[src/rtl/defines.sv]
// Function codes shared by the 8-bit ALU and the units that drive it.
`ifndef ALU_DEFINES_SV
`define ALU_DEFINES_SV
`define ADD_FN  4'h0
`define ADDC_FN 4'h1
`define SUB_FN  4'h2
`define SUBC_FN 4'h3
`define AND_FN  4'h4
`define OR_FN   4'h5
`define XOR_FN  4'h6
`define MASK_FN 4'h7
`endif

[src/rtl/alu_seq_pkg.sv]
// Types and opcode helpers for the wide-operation sequencer in front of the byte ALU.
`include "defines.sv"

package alu_seq_pkg;

    localparam logic [3:0] OP_ADD  = `ADD_FN;
    localparam logic [3:0] OP_ADDC = `ADDC_FN;
    localparam logic [3:0] OP_SUB  = `SUB_FN;
    localparam logic [3:0] OP_SUBC = `SUBC_FN;
    localparam logic [3:0] OP_AND  = `AND_FN;
    localparam logic [3:0] OP_OR   = `OR_FN;
    localparam logic [3:0] OP_XOR  = `XOR_FN;
    localparam logic [3:0] OP_MASK = `MASK_FN;

    typedef enum logic [1:0] {
        IDLE = 2'd0,
        RUN  = 2'd1,
        DONE = 2'd2
    } state_t;

    function automatic logic is_supported(input logic [3:0] op);
        case (op)
            OP_ADD, OP_ADDC, OP_SUB, OP_SUBC,
            OP_AND, OP_OR, OP_XOR, OP_MASK: return 1'b1;
            default:                         return 1'b0;
        endcase
    endfunction

    // Arithmetic ops chain carry/borrow between bytes; logic ops do not.
    function automatic logic is_arith(input logic [3:0] op);
        return (op == OP_ADD) || (op == OP_ADDC) || (op == OP_SUB) || (op == OP_SUBC);
    endfunction

    function automatic logic uses_cin(input logic [3:0] op);
        return (op == OP_ADDC) || (op == OP_SUBC);
    endfunction

    function automatic logic [3:0] byte_opcode(input logic [3:0] op, input logic first_byte);
        if (!first_byte && op == OP_ADD) return OP_ADDC;
        if (!first_byte && op == OP_SUB) return OP_SUBC;
        return op;
    endfunction

endpackage

[src/rtl/alu_wide_seq.sv]
// Drives an NBYTES-wide operation through the 8-bit ALU one byte per cycle, LSB first,
// chaining carry/borrow and folding the per-byte zero flags into a registered wide result.
module alu_wide_seq
    import alu_seq_pkg::*;
#(
    parameter int NBYTES = 4
) (
    input  logic                  clk,
    input  logic                  rst_n,
    input  logic                  i_start,
    input  logic [3:0]            i_op,
    input  logic [8*NBYTES-1:0]   i_a,
    input  logic [8*NBYTES-1:0]   i_b,
    input  logic                  i_cin,
    output logic                  o_busy,
    output logic                  o_done,
    output logic                  o_err,
    output logic [8*NBYTES-1:0]   o_result,
    output logic                  o_cout,
    output logic                  o_zero,
    output logic [7:0]            o_alu_in1,
    output logic [7:0]            o_alu_in2,
    output logic [3:0]            o_alu_opcode,
    output logic                  o_alu_cin,
    input  logic [7:0]            i_alu_out,
    input  logic                  i_alu_cout,
    input  logic                  i_alu_z
);

    localparam int W     = 8 * NBYTES;
    localparam int IDX_W = $clog2(NBYTES);
    localparam logic [IDX_W-1:0] LAST_IDX = IDX_W'(NBYTES - 1);

    state_t            r_state;
    state_t            w_next_state;
    logic [IDX_W-1:0]  r_idx;
    logic [W-1:0]      r_a;
    logic [W-1:0]      r_b;
    logic [3:0]        r_op;
    logic              r_carry;
    logic              r_zacc;
    logic [W-1:0]      r_work;
    logic [W-1:0]      r_result;
    logic              r_cout;
    logic              r_zero;
    logic              r_err;

    logic              w_supported;
    logic              w_last;
    logic [W-1:0]      w_work_next;

    assign w_supported = is_supported(i_op);
    assign w_last      = (r_idx == LAST_IDX);

    always_ff @(posedge clk) begin
        if (!rst_n) r_state <= IDLE;
        else        r_state <= w_next_state;
    end

    // NOTE: every variable assigned in a combinational block gets a default first,
    // so no path through the case can leave it unassigned and infer a latch.
    always_comb begin
        w_next_state = r_state;
        case (r_state)
            IDLE:    if (i_start) w_next_state = w_supported ? RUN : DONE;
            RUN:     if (w_last)  w_next_state = DONE;
            DONE:    w_next_state = IDLE;
            default: w_next_state = IDLE;
        endcase
    end

    // Wide results are assembled in r_work so o_result only changes when an operation completes.
    always_comb begin
        w_work_next = r_work;
        w_work_next[{r_idx, 3'b000} +: 8] = i_alu_out;
    end

    // NOTE: operand/opcode latches carry no reset; they are only read in RUN, after a load.
    always_ff @(posedge clk) begin
        if (r_state == IDLE && i_start && w_supported) begin
            r_a  <= i_a;
            r_b  <= i_b;
            r_op <= i_op;
        end
    end

    // NOTE: sequential state uses non-blocking assignments so every register samples
    // the pre-edge values of its sources, independent of statement order.
    always_ff @(posedge clk) begin
        if (!rst_n) begin
            r_idx    <= '0;
            r_carry  <= 1'b0;
            r_zacc   <= 1'b0;
            r_work   <= '0;
            r_result <= '0;
            r_cout   <= 1'b0;
            r_zero   <= 1'b0;
            r_err    <= 1'b0;
        end else begin
            case (r_state)
                IDLE: begin
                    if (i_start) begin
                        r_idx   <= '0;
                        r_carry <= w_supported && uses_cin(i_op) && i_cin;
                        r_zacc  <= 1'b1;
                        r_err   <= !w_supported;
                    end
                end
                RUN: begin
                    r_work <= w_work_next;
                    r_zacc <= r_zacc & i_alu_z;
                    if (is_arith(r_op)) r_carry <= i_alu_cout;
                    if (w_last) begin
                        r_result <= w_work_next;
                        r_cout   <= is_arith(r_op) && i_alu_cout;
                        r_zero   <= r_zacc & i_alu_z;
                    end else begin
                        r_idx <= r_idx + 1'b1;
                    end
                end
                default: ;
            endcase
        end
    end

    // ALU drive comes only from registered state, so start/a/b never reach the ALU in the same cycle.
    always_comb begin
        o_alu_in1    = '0;
        o_alu_in2    = '0;
        o_alu_cin    = 1'b0;
        o_alu_opcode = OP_ADD;
        if (r_state == RUN) begin
            o_alu_in1    = r_a[{r_idx, 3'b000} +: 8];
            o_alu_in2    = r_b[{r_idx, 3'b000} +: 8];
            o_alu_cin    = r_carry;
            o_alu_opcode = byte_opcode(r_op, r_idx == '0);
        end
    end

    assign o_busy   = (r_state != IDLE);
    assign o_done   = (r_state == DONE);
    assign o_err    = o_done & r_err;
    assign o_result = r_result;
    assign o_cout   = r_cout;
    assign o_zero   = r_zero;

endmodule

[config.mk]
export PLATFORM = asap7
export DESIGN_NAME = alu_wide_seq
export DESIGN_NICKNAME = d
export VERILOG_FILES = /design/src/rtl/alu_seq_pkg.sv /design/src/rtl/alu_wide_seq.sv
export VERILOG_INCLUDE_DIRS = /design/src /design/src/rtl
export SDC_FILE = /design/constraint.sdc
export NUM_CORES = 1
export LEC_CHECK = 0
export ABC_CLOCK_PERIOD_IN_PS = 459
export BUFFER_PORTS_ARGS = -buffer_cell BUFx3_ASAP7_75t_R
export CAP_MARGIN = 5
export CORE_ASPECT_RATIO = 0.6
export CORE_MARGIN = 1
export CORE_UTILIZATION = 55
export CORNER = WC
export DETAILED_ROUTE_END_ITERATION = 16
export GPL_ROUTABILITY_DRIVEN = 0
export PLACE_DENSITY = 0.77
export SYNTH_ARGS = -nofsm -noshare
export SYNTH_HDL_FRONTEND = slang
export SYNTH_SLANG_ARGS = --single-unit
[constraint.sdc]
# times in ps, capacitances in fF
create_clock -name clk -period 459 [get_ports clk]
set_input_delay 68.85 -clock clk [delete_from_list [all_inputs] [get_ports clk]]
set_output_delay 68.85 -clock clk [all_outputs]
set_load 2 [all_outputs]
==> metrics.txt, run 1 <==
area grow syn2layout 22.0%; Max IR drop VDD 0.00363 V; Final Cell Area 111 um2; Root Buffer BUFx4; Total Wirelength 1800 um; Die H 12.0 um; Max FO, Critical Path 39; area of the multi-input gates 37.1 um2; asr flop ratio synth 0%; period utilization 109%; Pint 616 uW; GR M2 Demand/Resource 22.8%; Critical Path, Cell by Cell BUFx12f -> NAND2x1 -> OA211x2 -> OA21x2 -> BUFx3; Initial Utilization 56.6%; cell family with most CP delay flip-flops; Longest Clk Path Bufs 2; Seq/Total Area, Yosys 42.5%; Flop pwr share 42.6%; Register Area 38.8 um2; synth top area cells DFFHQNx1 (42%), OA211x2 (10%), NAND2x1 (8.1%), NOR2x1 (8.1%), AO21x1 (6.8%); detailed placer's ending HPWL 1240 um; Post-synth top cells DFFHQNx1 (133), NAND2x1 (85), NOR2x1 (84); nets 979; GRT M4 Usage 3.88%; P_sw 179 uW; cell taking the most area after synthesis DFFHQNx1; Skew-Pair Late Insertion Delay 122 ps; WL/cell 1.83 um; #FFs+latches synth 133; Max Freq 1.99 GHz; worst path bufs/invs 2; min-delay worst type in -> reg; number of antenna diodes 0; first-pass GRT wire length 2780 um; post-synthesis cell count 693; Final min period 502 ps; Final Hold Vio Count 0; pwr dens 7150 nW/um2; starting DRC count in detailed routing 175; CTS tree done; slack of the critical path -43.4 ps; crit end category primary output; clock sinks 133; final setup fails 17; placed cell count 822; Worst EP required 390 ps; CP max stage delay 120 ps; kind of critical path reg -> out; number of global-route vias before repair 5914; mapped cell area 91.3 um2; CP Launch Type register; # DRC 0; vias per cell 6.48; FP Rows 36; Overflow after GRT 0; largest net degree at the start of global routing 64; Clk pin slew, worst setup/hold paths 23 ps; Slowest-stage cell, CP DFFHQNx3; GRT Resource Usage Total 9.62%; # fillers 789; Unique masters post-synth 27; Yosys top cell area share 42.5%; Slew headroom 32.9%; Slew Limit Fails 0; die width 18.6 um; RSZ-0062 raised after global routing true; gr busiest metal M2; DIE AREA 223 um2; clock share of power 41.6%; antenna-violating nets left 0; Worst Tran Pin Value 215 ps; CTS Buf Count 17; drt first pass iters 4; final cell count without fillers 980; share of cells above drive strength 1 49.2%; Syn. warnings 1; leakage 1580 nW; PortBufs 139; CP arrival 434 ps; failing checks setup timing; Clock Skew 7.98 ps; Post-Syn Nets 775; combinational power share 15.8%; status finished, violations left; Main synth FF type DFFHQNx1; sw frac 22.5%; Max-Cap Viols 0; core area 161 um2; htree depth 4; Syn Area/Cell 0.132 um2; total power 797 uW; io pins 140; vias 6353; M3 usage 16.7%; cell area after placement 95.3 um2; most common cell in the netlist DFFHQNx1
[power groups by stage]
stage          combinational (mW)  clock (mW)  sequential [mW]
2_1_floorplan              0.0964           0            0.345
3_3_place_gp                0.109           0            0.348
3_5_place_dp                0.110           0            0.348
4_1_cts                     0.120       0.333            0.340
5_1_grt                     0.134       0.343            0.341
6_report                    0.126       0.331            0.339
[area by class of cell]
cell class	count	area share, %
well taps	72	1.88
repair buffers	285	21.1
inverters	77	3.09
multi-input cells	383	33.3
clock buffers	29	5.65
flip-flops and latches	133	34.9
clock inverters	1	0.0654
[flip-flops by register name (all words and copies together), names as in the netlist]
register  flops
o_result     32
r_a          32
r_b          32
r_work       24
r_op          4
r_idx         2
r_state       2
o_cout        1
o_zero        1
r_carry       1
r_err         1
r_zacc        1
[repair_timing]
action                     CTS  global route
pin swaps                    0             0
setup endpoints to repair   20            20
hold endpoints to repair    73            48
setup buffers                3             6
gates resized for setup     10             1
hold buffers                77            42
[final timing paths]
path | from | to | slack (ps) | depth (start not counted)
setup / recovery | r_idx[0] | o_alu_in2[3] | -43 | 5
hold / removal | i_a[15] | r_a[15] | 5 | 3
setup reg to reg | r_idx[0] | o_zero | 22 | 6
hold reg to reg | r_err | r_err | 88 | 1
[cell usage in the layout (no fill, tap or decap), types with 2 or more instances in the layout]
| master | count |
|---|---|
| INVx2 | 3 |
| AO21x1 | 71 |
| AND4x1 | 2 |
| BUFx3 | 145 |
| INVx1 | 73 |
| BUFx6f | 6 |
| AND2x2 | 9 |
| NOR2x1 | 84 |
| OA211x2 | 81 |
| AND3x4 | 2 |
| INVx3 | 2 |
| OA21x2 | 30 |
| NAND2x1 | 84 |
| BUFx2 | 134 |
| DFFHQNx1 | 131 |
| BUFx10 | 23 |
| OR4x1 | 3 |
| AND3x1 | 6 |
| AOI21x1 | 2 |
| AND2x4 | 2 |
| BUFx24 | 3 |
[routing by layer]
metal	wire length, um	part of all wire, %
M7	0	0
M6	0	0
M5	107	6.0
M4	189	11
M3	786	44
M2	713	40
[cells by family after synthesis]
logic type	after synthesis	synth area share, %
simple gates	195	19.2
compound gates	188	21.4
buf+inv	177	16.9
flops	133	42.5
[worst reg2reg max path: stages (launching register included)]
cell and delay, ps:
DFFHQNx3 120, BUFx2 57, NOR2x2 27, AND3x4 75, BUFx6f 58, AND3x1 47, OA21x2 32
[stage by stage]
stage          TNS [ps]  util (%)  worst slack [ps]  hold WS [ps]
6_report           -604      69.1             -43.4          4.58
5_1_grt            -897      69.1             -61.6        -0.284
2_1_floorplan         0         -              83.9          81.5
4_1_cts            -759      66.9             -43.9         0.284
3_3_place_gp          0      59.2              48.7          86.7
3_5_place_dp          0      59.2              35.8          89.9
No activity file was read; power rests on OpenSTA's default activity.
==> run 2: changes to the inputs <==
- ABC_AREA: default -> 1
- PLACE_DENSITY: 0.77 -> 0.76
==> run 2 against run 1 <==
The run still ends with setup timing unresolved. Cell area rose by 12%. Total power increased by 4.0%. Hold slack got worse by 0.63 ps. Sequential share of layout area is 3.6 points lower. Critical path depth rose by 1. Sequential power rose by 4%. Critical path type unchanged. Largest power group unchanged. Final cell count grew 10%. First-iteration DRC count is 53% lower. Combinational power up 17%. Register-to-register slack improved by 3 ps. Global-route usage up 1.3 points. Count of clock-buffer cells in the layout fell by 5.
==> metrics.txt, run 2 <==
cell taking the most area after synthesis DFFHQNx1; number of global-route vias before repair 6690 (+13%); Max FO, Critical Path 9 (-77%); Initial Utilization 56.0% (-0.60 points); RSZ-0062 raised after global routing true; Slew headroom 42.6% (+9.7 points); DIE AREA 230 um2 (+2.9%); Syn Area/Cell 0.133 um2 (+1.0%); DR WL M4 211 um (+12%); M3 wire len 908 um (+16%); Syn. warnings 1 (unchanged); drt first pass iters 3 (-1); R2R setup slack 25 ps (+3 ps); antenna-violating nets left 0 (unchanged); crit end category primary output; Slew Limit Fails 0 (unchanged); starting DRC count in detailed routing 83 (-53%); asr flop ratio synth 0% (unchanged); Worst Tran Pin Value 184 ps (-31.0 ps); Root Buffer BUFx4; Total Neg Setup Slack -590 ps (+13.9 ps); detailed placer's ending HPWL 1420 um (+14%); nets 1075 (+9.8%); Unique masters post-synth 28 (+3.7%); vias per cell 6.56 (+1.2%); Max Used Layer M5; leakage 1720 nW (+9.0%); WL/cell 1.92 um (+4.8%); most common cell in the netlist DFFHQNx1; area grow syn2layout 31.7%; Final Hold Vio Count 0 (unchanged); Clock Skew 7.52 ps (-0.455 ps); mapped cell area 94.3 um2 (+3.3%); first-pass GRT wire length 3230 um (+16%); WHS 3.95 ps (-0.629 ps); Die H 12.1 um (+1.4%); total power 829 uW (+4.0%); CP Launch Type register; Total Wirelength 2070 um (+16%); most frequent cells in the layout BUFx3 (148), BUFx2 (145), DFFHQNx1 (130); kind of critical path reg -> out; Clk pin slew, worst setup/hold paths 24 ps (about the same); Post-synth top cells DFFHQNx1 (133), NAND2x1 (119), INVx1 (81); share of cells above drive strength 1 40.4% (-8.9 points); vias 7088 (+12%); die width 18.9 um (+1.5%); Worst EP required 390 ps (about the same); io pins 140 (unchanged); most common cell after layout, fill and taps aside BUFx3; R2R cell count 9 (+3); htree depth 4 (unchanged); Longest Clk Path Bufs 2 (unchanged); Max Freq 2.01 GHz (+1.1%); #FFs+latches synth 133 (unchanged); final cell count without fillers 1080 (+10%); core area 168 um2 (+4.5%); FP Rows 37 (+2.8%); CTS tree done; failing checks setup timing; Post-Syn Nets 791 (+2.1%); Worst Setup EP o_alu_in2[2]; status finished, violations left; Max-Cap Viols 0 (unchanged); Seq/Total Area, Yosys 41.1% (-1.4 points); pwr dens 6670 nW/um2 (-6.7%); Final min period 497 ps (-5.66 ps); # DRC 0 (unchanged); crit path launch r_idx[0]; GRT Resource Usage Total 10.9% (+1.3 points); Overflow after GRT 0 (unchanged); Skew-Pair Late Insertion Delay 124 ps (+2 ps); CTS Buf Count 17 (unchanged); Max IR drop VDD 0.00250 V (-31%); number of antenna diodes 0 (unchanged); Reg-to-Reg End o_result[5]; clock sinks 133 (unchanged); PortBufs 139 (unchanged); reg2reg start r_idx[0]; placed cell count 896 (+9.0%); period utilization 108% (-1.2 points); slack of the critical path -37.8 ps (+5.66 ps); CP arrival 428 ps (-6 ps); Yosys top cell area share 41.1% (-1.4 points); Setup WS pre-CTS -1.65 ps (-37.5 ps); final setup fails 17 (unchanged); synth top area cells DFFHQNx1 (41%), NAND2x1 (11%), OAI21x1 (8.9%), AOI21x1 (6.7%), NOR2x1 (5.3%); largest net degree at the start of global routing 39 (-39%); sum of routed wire segments on M2 877 um (+23%); Main synth FF type DFFHQNx1; min-delay worst type in -> reg; post-synthesis cell count 709 (+2.3%)
[run 2: cell count changes in the layout (fill, tap and decap cells not counted), moves of 15 or more]
cell / before / now
AO21x1: 71 / 55
AOI21x1: 2 / 54
AOI22x1: 1 / 16
NAND2x1: 84 / 119
NOR2x1: 84 / 57
OA211x2: 81 / 0
OA21x2: 30 / 5
OA22x2: 0 / 16
OAI21x1: 1 / 72
[run 2: stage by stage]
stage | utilization [%] | cell area, um2
after floorplan | - | 94.3
after global placement | 62.8 | 106
after detailed placement | 62.8 | 106
after CTS | 72.2 | 121
after global routing | 73.8 | 124
final | 73.8 | 124
[run 2: worst max-delay path, cell delays in order, from the launching register on]
cell and delay (ps):
DFFHQNx1 104, INVx3 43, NAND2x2 23, BUFx6f 33, OA22x2 44, AOI21x1 20, BUFx3 33
[run 2: area by class of cell]
class	instances	area, um2
repair buffers	314	26.7
flip-flops and latches	133	38.8
fillers	782	44.1
inverters	86	3.89
multi-input cells	441	46.3
clock inverters	8	0.816
well taps	74	2.16
clock buffers	24	5.60
[run 2: per-layer routing]
layer	vias to the layer above	GRT usage, %
M7	-	0
M6	0	0
M5	0	3.64
M4	90	3.21
M3	448	19.0
M2	3699	28.0
M1	2851	-
[run 2: how the worst min path moves through the flow]
stage | endpoint | startpoint | cells after the start
finish | r_a[31] | i_a[31] | 4
global placement | r_b[14] | r_b[14] | 1
CTS | r_b[3] | i_b[3] | 4
floorplan | r_a[10] | r_a[10] | 1
global route | r_b[22] | i_b[22] | 4
detailed placement | r_a[10] | r_a[10] | 1
[run 2: cells by family after synthesis]
| family | Yosys count | synth area share [%] |
|---|---|---|
| AND/OR/NAND/NOR | 211 | 20.7 |
| AO/OA/AOI/OAI | 229 | 28.2 |
| flip-flops | 133 | 41.1 |
| buffers and inverters | 136 | 9.99 |
[run 2: timing repair]
item	4_1_cts	5_1_grt
cloned	2	0
hold buffers	96	30
endpoints found under the setup margin	26	21
pin swaps	9	12
hold endpoints to repair	90	30
setup buffers	19	5
resized for setup	9	5
[run 2: power by group]
group          internal [mW]  switching, mW  leakage, nW
Combinational         0.0708         0.0752         1220
Clock                  0.213          0.118          133
Sequential             0.325         0.0254          374
==> run 3: changes to the inputs <==
==> constraint.sdc (replaced) <==
# times in ps, capacitances in fF
create_clock -name clk -period 459 [get_ports clk]
set_input_delay 45.9 -clock clk [delete_from_list [all_inputs] [get_ports clk]]
set_output_delay 45.9 -clock clk [all_outputs]
set_load 2 [all_outputs]
==> run 3 against run 2 <==
The run still ends with setup timing unresolved. Core utilization up 3.4 points. Critical path depth is 1 higher. Maximum frequency increased by 4.2%. Critical endpoint is now o_alu_in2[4]. Critical path type unchanged. Clock power is 3% higher. Highest routed layer unchanged. First-iteration DRC count rose by 88%. Non-clock buffer count is 56 higher. Via count grew 5.7%.
==> metrics.txt, run 3 (synthesis results as in run 2) <==
RSZ-0062 raised after global routing true; Slew Limit Fails 0 (unchanged); antenna-violating nets left 0 (unchanged); number of global-route vias before repair 7192 (+7.5%); pwr dens 6550 nW/um2 (-1.7%); kind of critical path reg -> out; worst path bufs/invs 4 (+1); htree depth 4 (unchanged); CP arrival 431 ps (+3 ps); Skew-Pair Late Insertion Delay 124 ps (about the same); Critical Path, Cell by Cell BUFx6f -> INVx6 -> NOR2x2 -> BUFx6f -> AOI22x1 -> AOI21x1 -> BUFx3; Clock Skew 7.48 ps (-0.0417 ps); largest net degree at the start of global routing 38 (-2.6%); number of antenna diodes 0 (unchanged); nets 1135 (+5.6%); CTS tree done; most used cell, CP BUFx6f; Max FO, Critical Path 6 (-3); Die H 12.1 um (unchanged); period utilization 104% (-4.4 points); # fillers 713 (-8.8%); final setup fails 16 (-1); drt first pass iters 4 (+1); Worst Tran Pin Value 194 ps (+10.8 ps); clock sinks 133 (unchanged); Root Buffer BUFx4; final cell count without fillers 1140 (+5.6%); fin util 77.2% (+3.4 points); total power 851 uW (+2.7%); most common cell after layout, fill and taps aside BUFx2; io pins 140 (unchanged); failing checks setup timing; Longest Clk Path Bufs 2 (unchanged); CP max stage delay 97 ps (-7 ps); first-pass GRT wire length 3610 um (+12%); core area 168 um2 (unchanged); Total Neg Setup Slack -214 ps (+376 ps); most frequent cells in the layout BUFx2 (191), BUFx3 (148), DFFHQNx1 (131); CTS Buf Count 17 (unchanged); crit end category primary output; Overflow after GRT 0 (unchanged); die width 18.9 um (unchanged); Clk pin slew, worst setup/hold paths 23 ps (about the same); leakage 1840 nW (+6.7%); Total Wirelength 2240 um (+7.8%); area grow syn2layout 37.7%; WHS 5.54 ps (+1.59 ps); Max Freq 2.10 GHz (+4.2%); Slowest-stage cell, CP DFFHQNx2; R2R setup slack 12 ps (-13 ps); # DRC 0 (unchanged); cell area after placement 107 um2 (+1.1%); min-delay worst type in -> reg; PortBufs 139 (unchanged); Max IR drop VDD 0.00309 V (+24%); slack of the critical path -17.6 ps (+20.2 ps); FP Rows 37 (unchanged); Setup WS pre-CTS 15.1 ps (+16.7 ps); starting DRC count in detailed routing 156 (+88%); Final Hold Vio Count 0 (unchanged); status finished, violations left; Initial Utilization 56.0% (unchanged); detailed placer's ending HPWL 1440 um (+1.5%); GRT Resource Usage Total 12.2% (+1.3 points); Final min period 477 ps (-20.2 ps); vias per cell 6.57 (+0.16%); placed cell count 904 (+0.89%); Slew headroom 39.3% (-3.4 points); Max-Cap Viols 0 (unchanged); WL/cell 1.96 um (+2.1%); share of cells above drive strength 1 43.6% (+3.3 points); CP Launch Type register; Worst EP required 413 ps (+23 ps); vias 7494 (+5.7%); cell family with most CP delay buffers and inverters; Final Cell Area 130 um2 (+4.6%); DIE AREA 230 um2 (unchanged)
-- run 3: cell types whose count changed in the layout (fill, tap and decap cells not counted), sizes merged --
cell   previous run  this run
BUF             338       394
NAND2           123       127
-- run 3: per-layer routing --
metal / wire (um) / up-vias / GRT usage, %
M1: - / 2975 / -
M2: 944 / 3919 / 30.9
M3: 972 / 500 / 21.9
M4: 242 / 100 / 3.90
M5: 76 / 0 / 3.32
M6: 0 / 0 / 0
M7: 0 / - / 0
-- run 3: layout make-up --
type                       count  area, um2  area share (%)
clock buffer                  24       5.88            4.52
clock inverter                 8      0.773           0.595
inverter                      86       3.92            3.02
multi-input combinational    445       46.9            36.1
sequential                   133       38.8            29.9
tap                           74       2.16            1.66
timing repair buffer         370       31.4            24.2
-- run 3: worst paths after layout --
| check | from | depth (start not counted) | end |
|---|---|---|---|
| hold reg to reg | r_op[0] | 1 | r_op[0] |
| setup reg to reg | r_idx[0] | 9 | o_result[7] |
| setup / recovery | r_idx[0] | 7 | o_alu_in2[4] |
| hold / removal | i_a[25] | 5 | r_a[25] |
-- run 3: worst min-delay path, stage by stage --
cell and delay, ps:
BUFx2 23, BUFx3 24, BUFx2 27, NAND2x1 18, OAI21x1 12
-- run 3: timing repair --
| item | CTS | global route |
|---|---|---|
| endpoints found under the setup margin | 21 | 21 |
| endpoints found under the hold margin | 93 | 3 |
| gates resized for setup | 24 | 2 |
| setup buffers | 25 | 6 |
| pin swaps | 35 | 5 |
| hold buffers | 163 | 3 |
| gates cloned | 7 | 0 |
-- run 3: power breakdown --
| group | total, mW | switching (mW) | internal, mW |
|---|---|---|---|
| clock | 0.342 | 0.118 | 0.224 |
| sequential | 0.352 | 0.0269 | 0.325 |
| combinational | 0.157 | 0.0780 | 0.0780 |
| total | 0.851 | 0.223 | 0.626 |
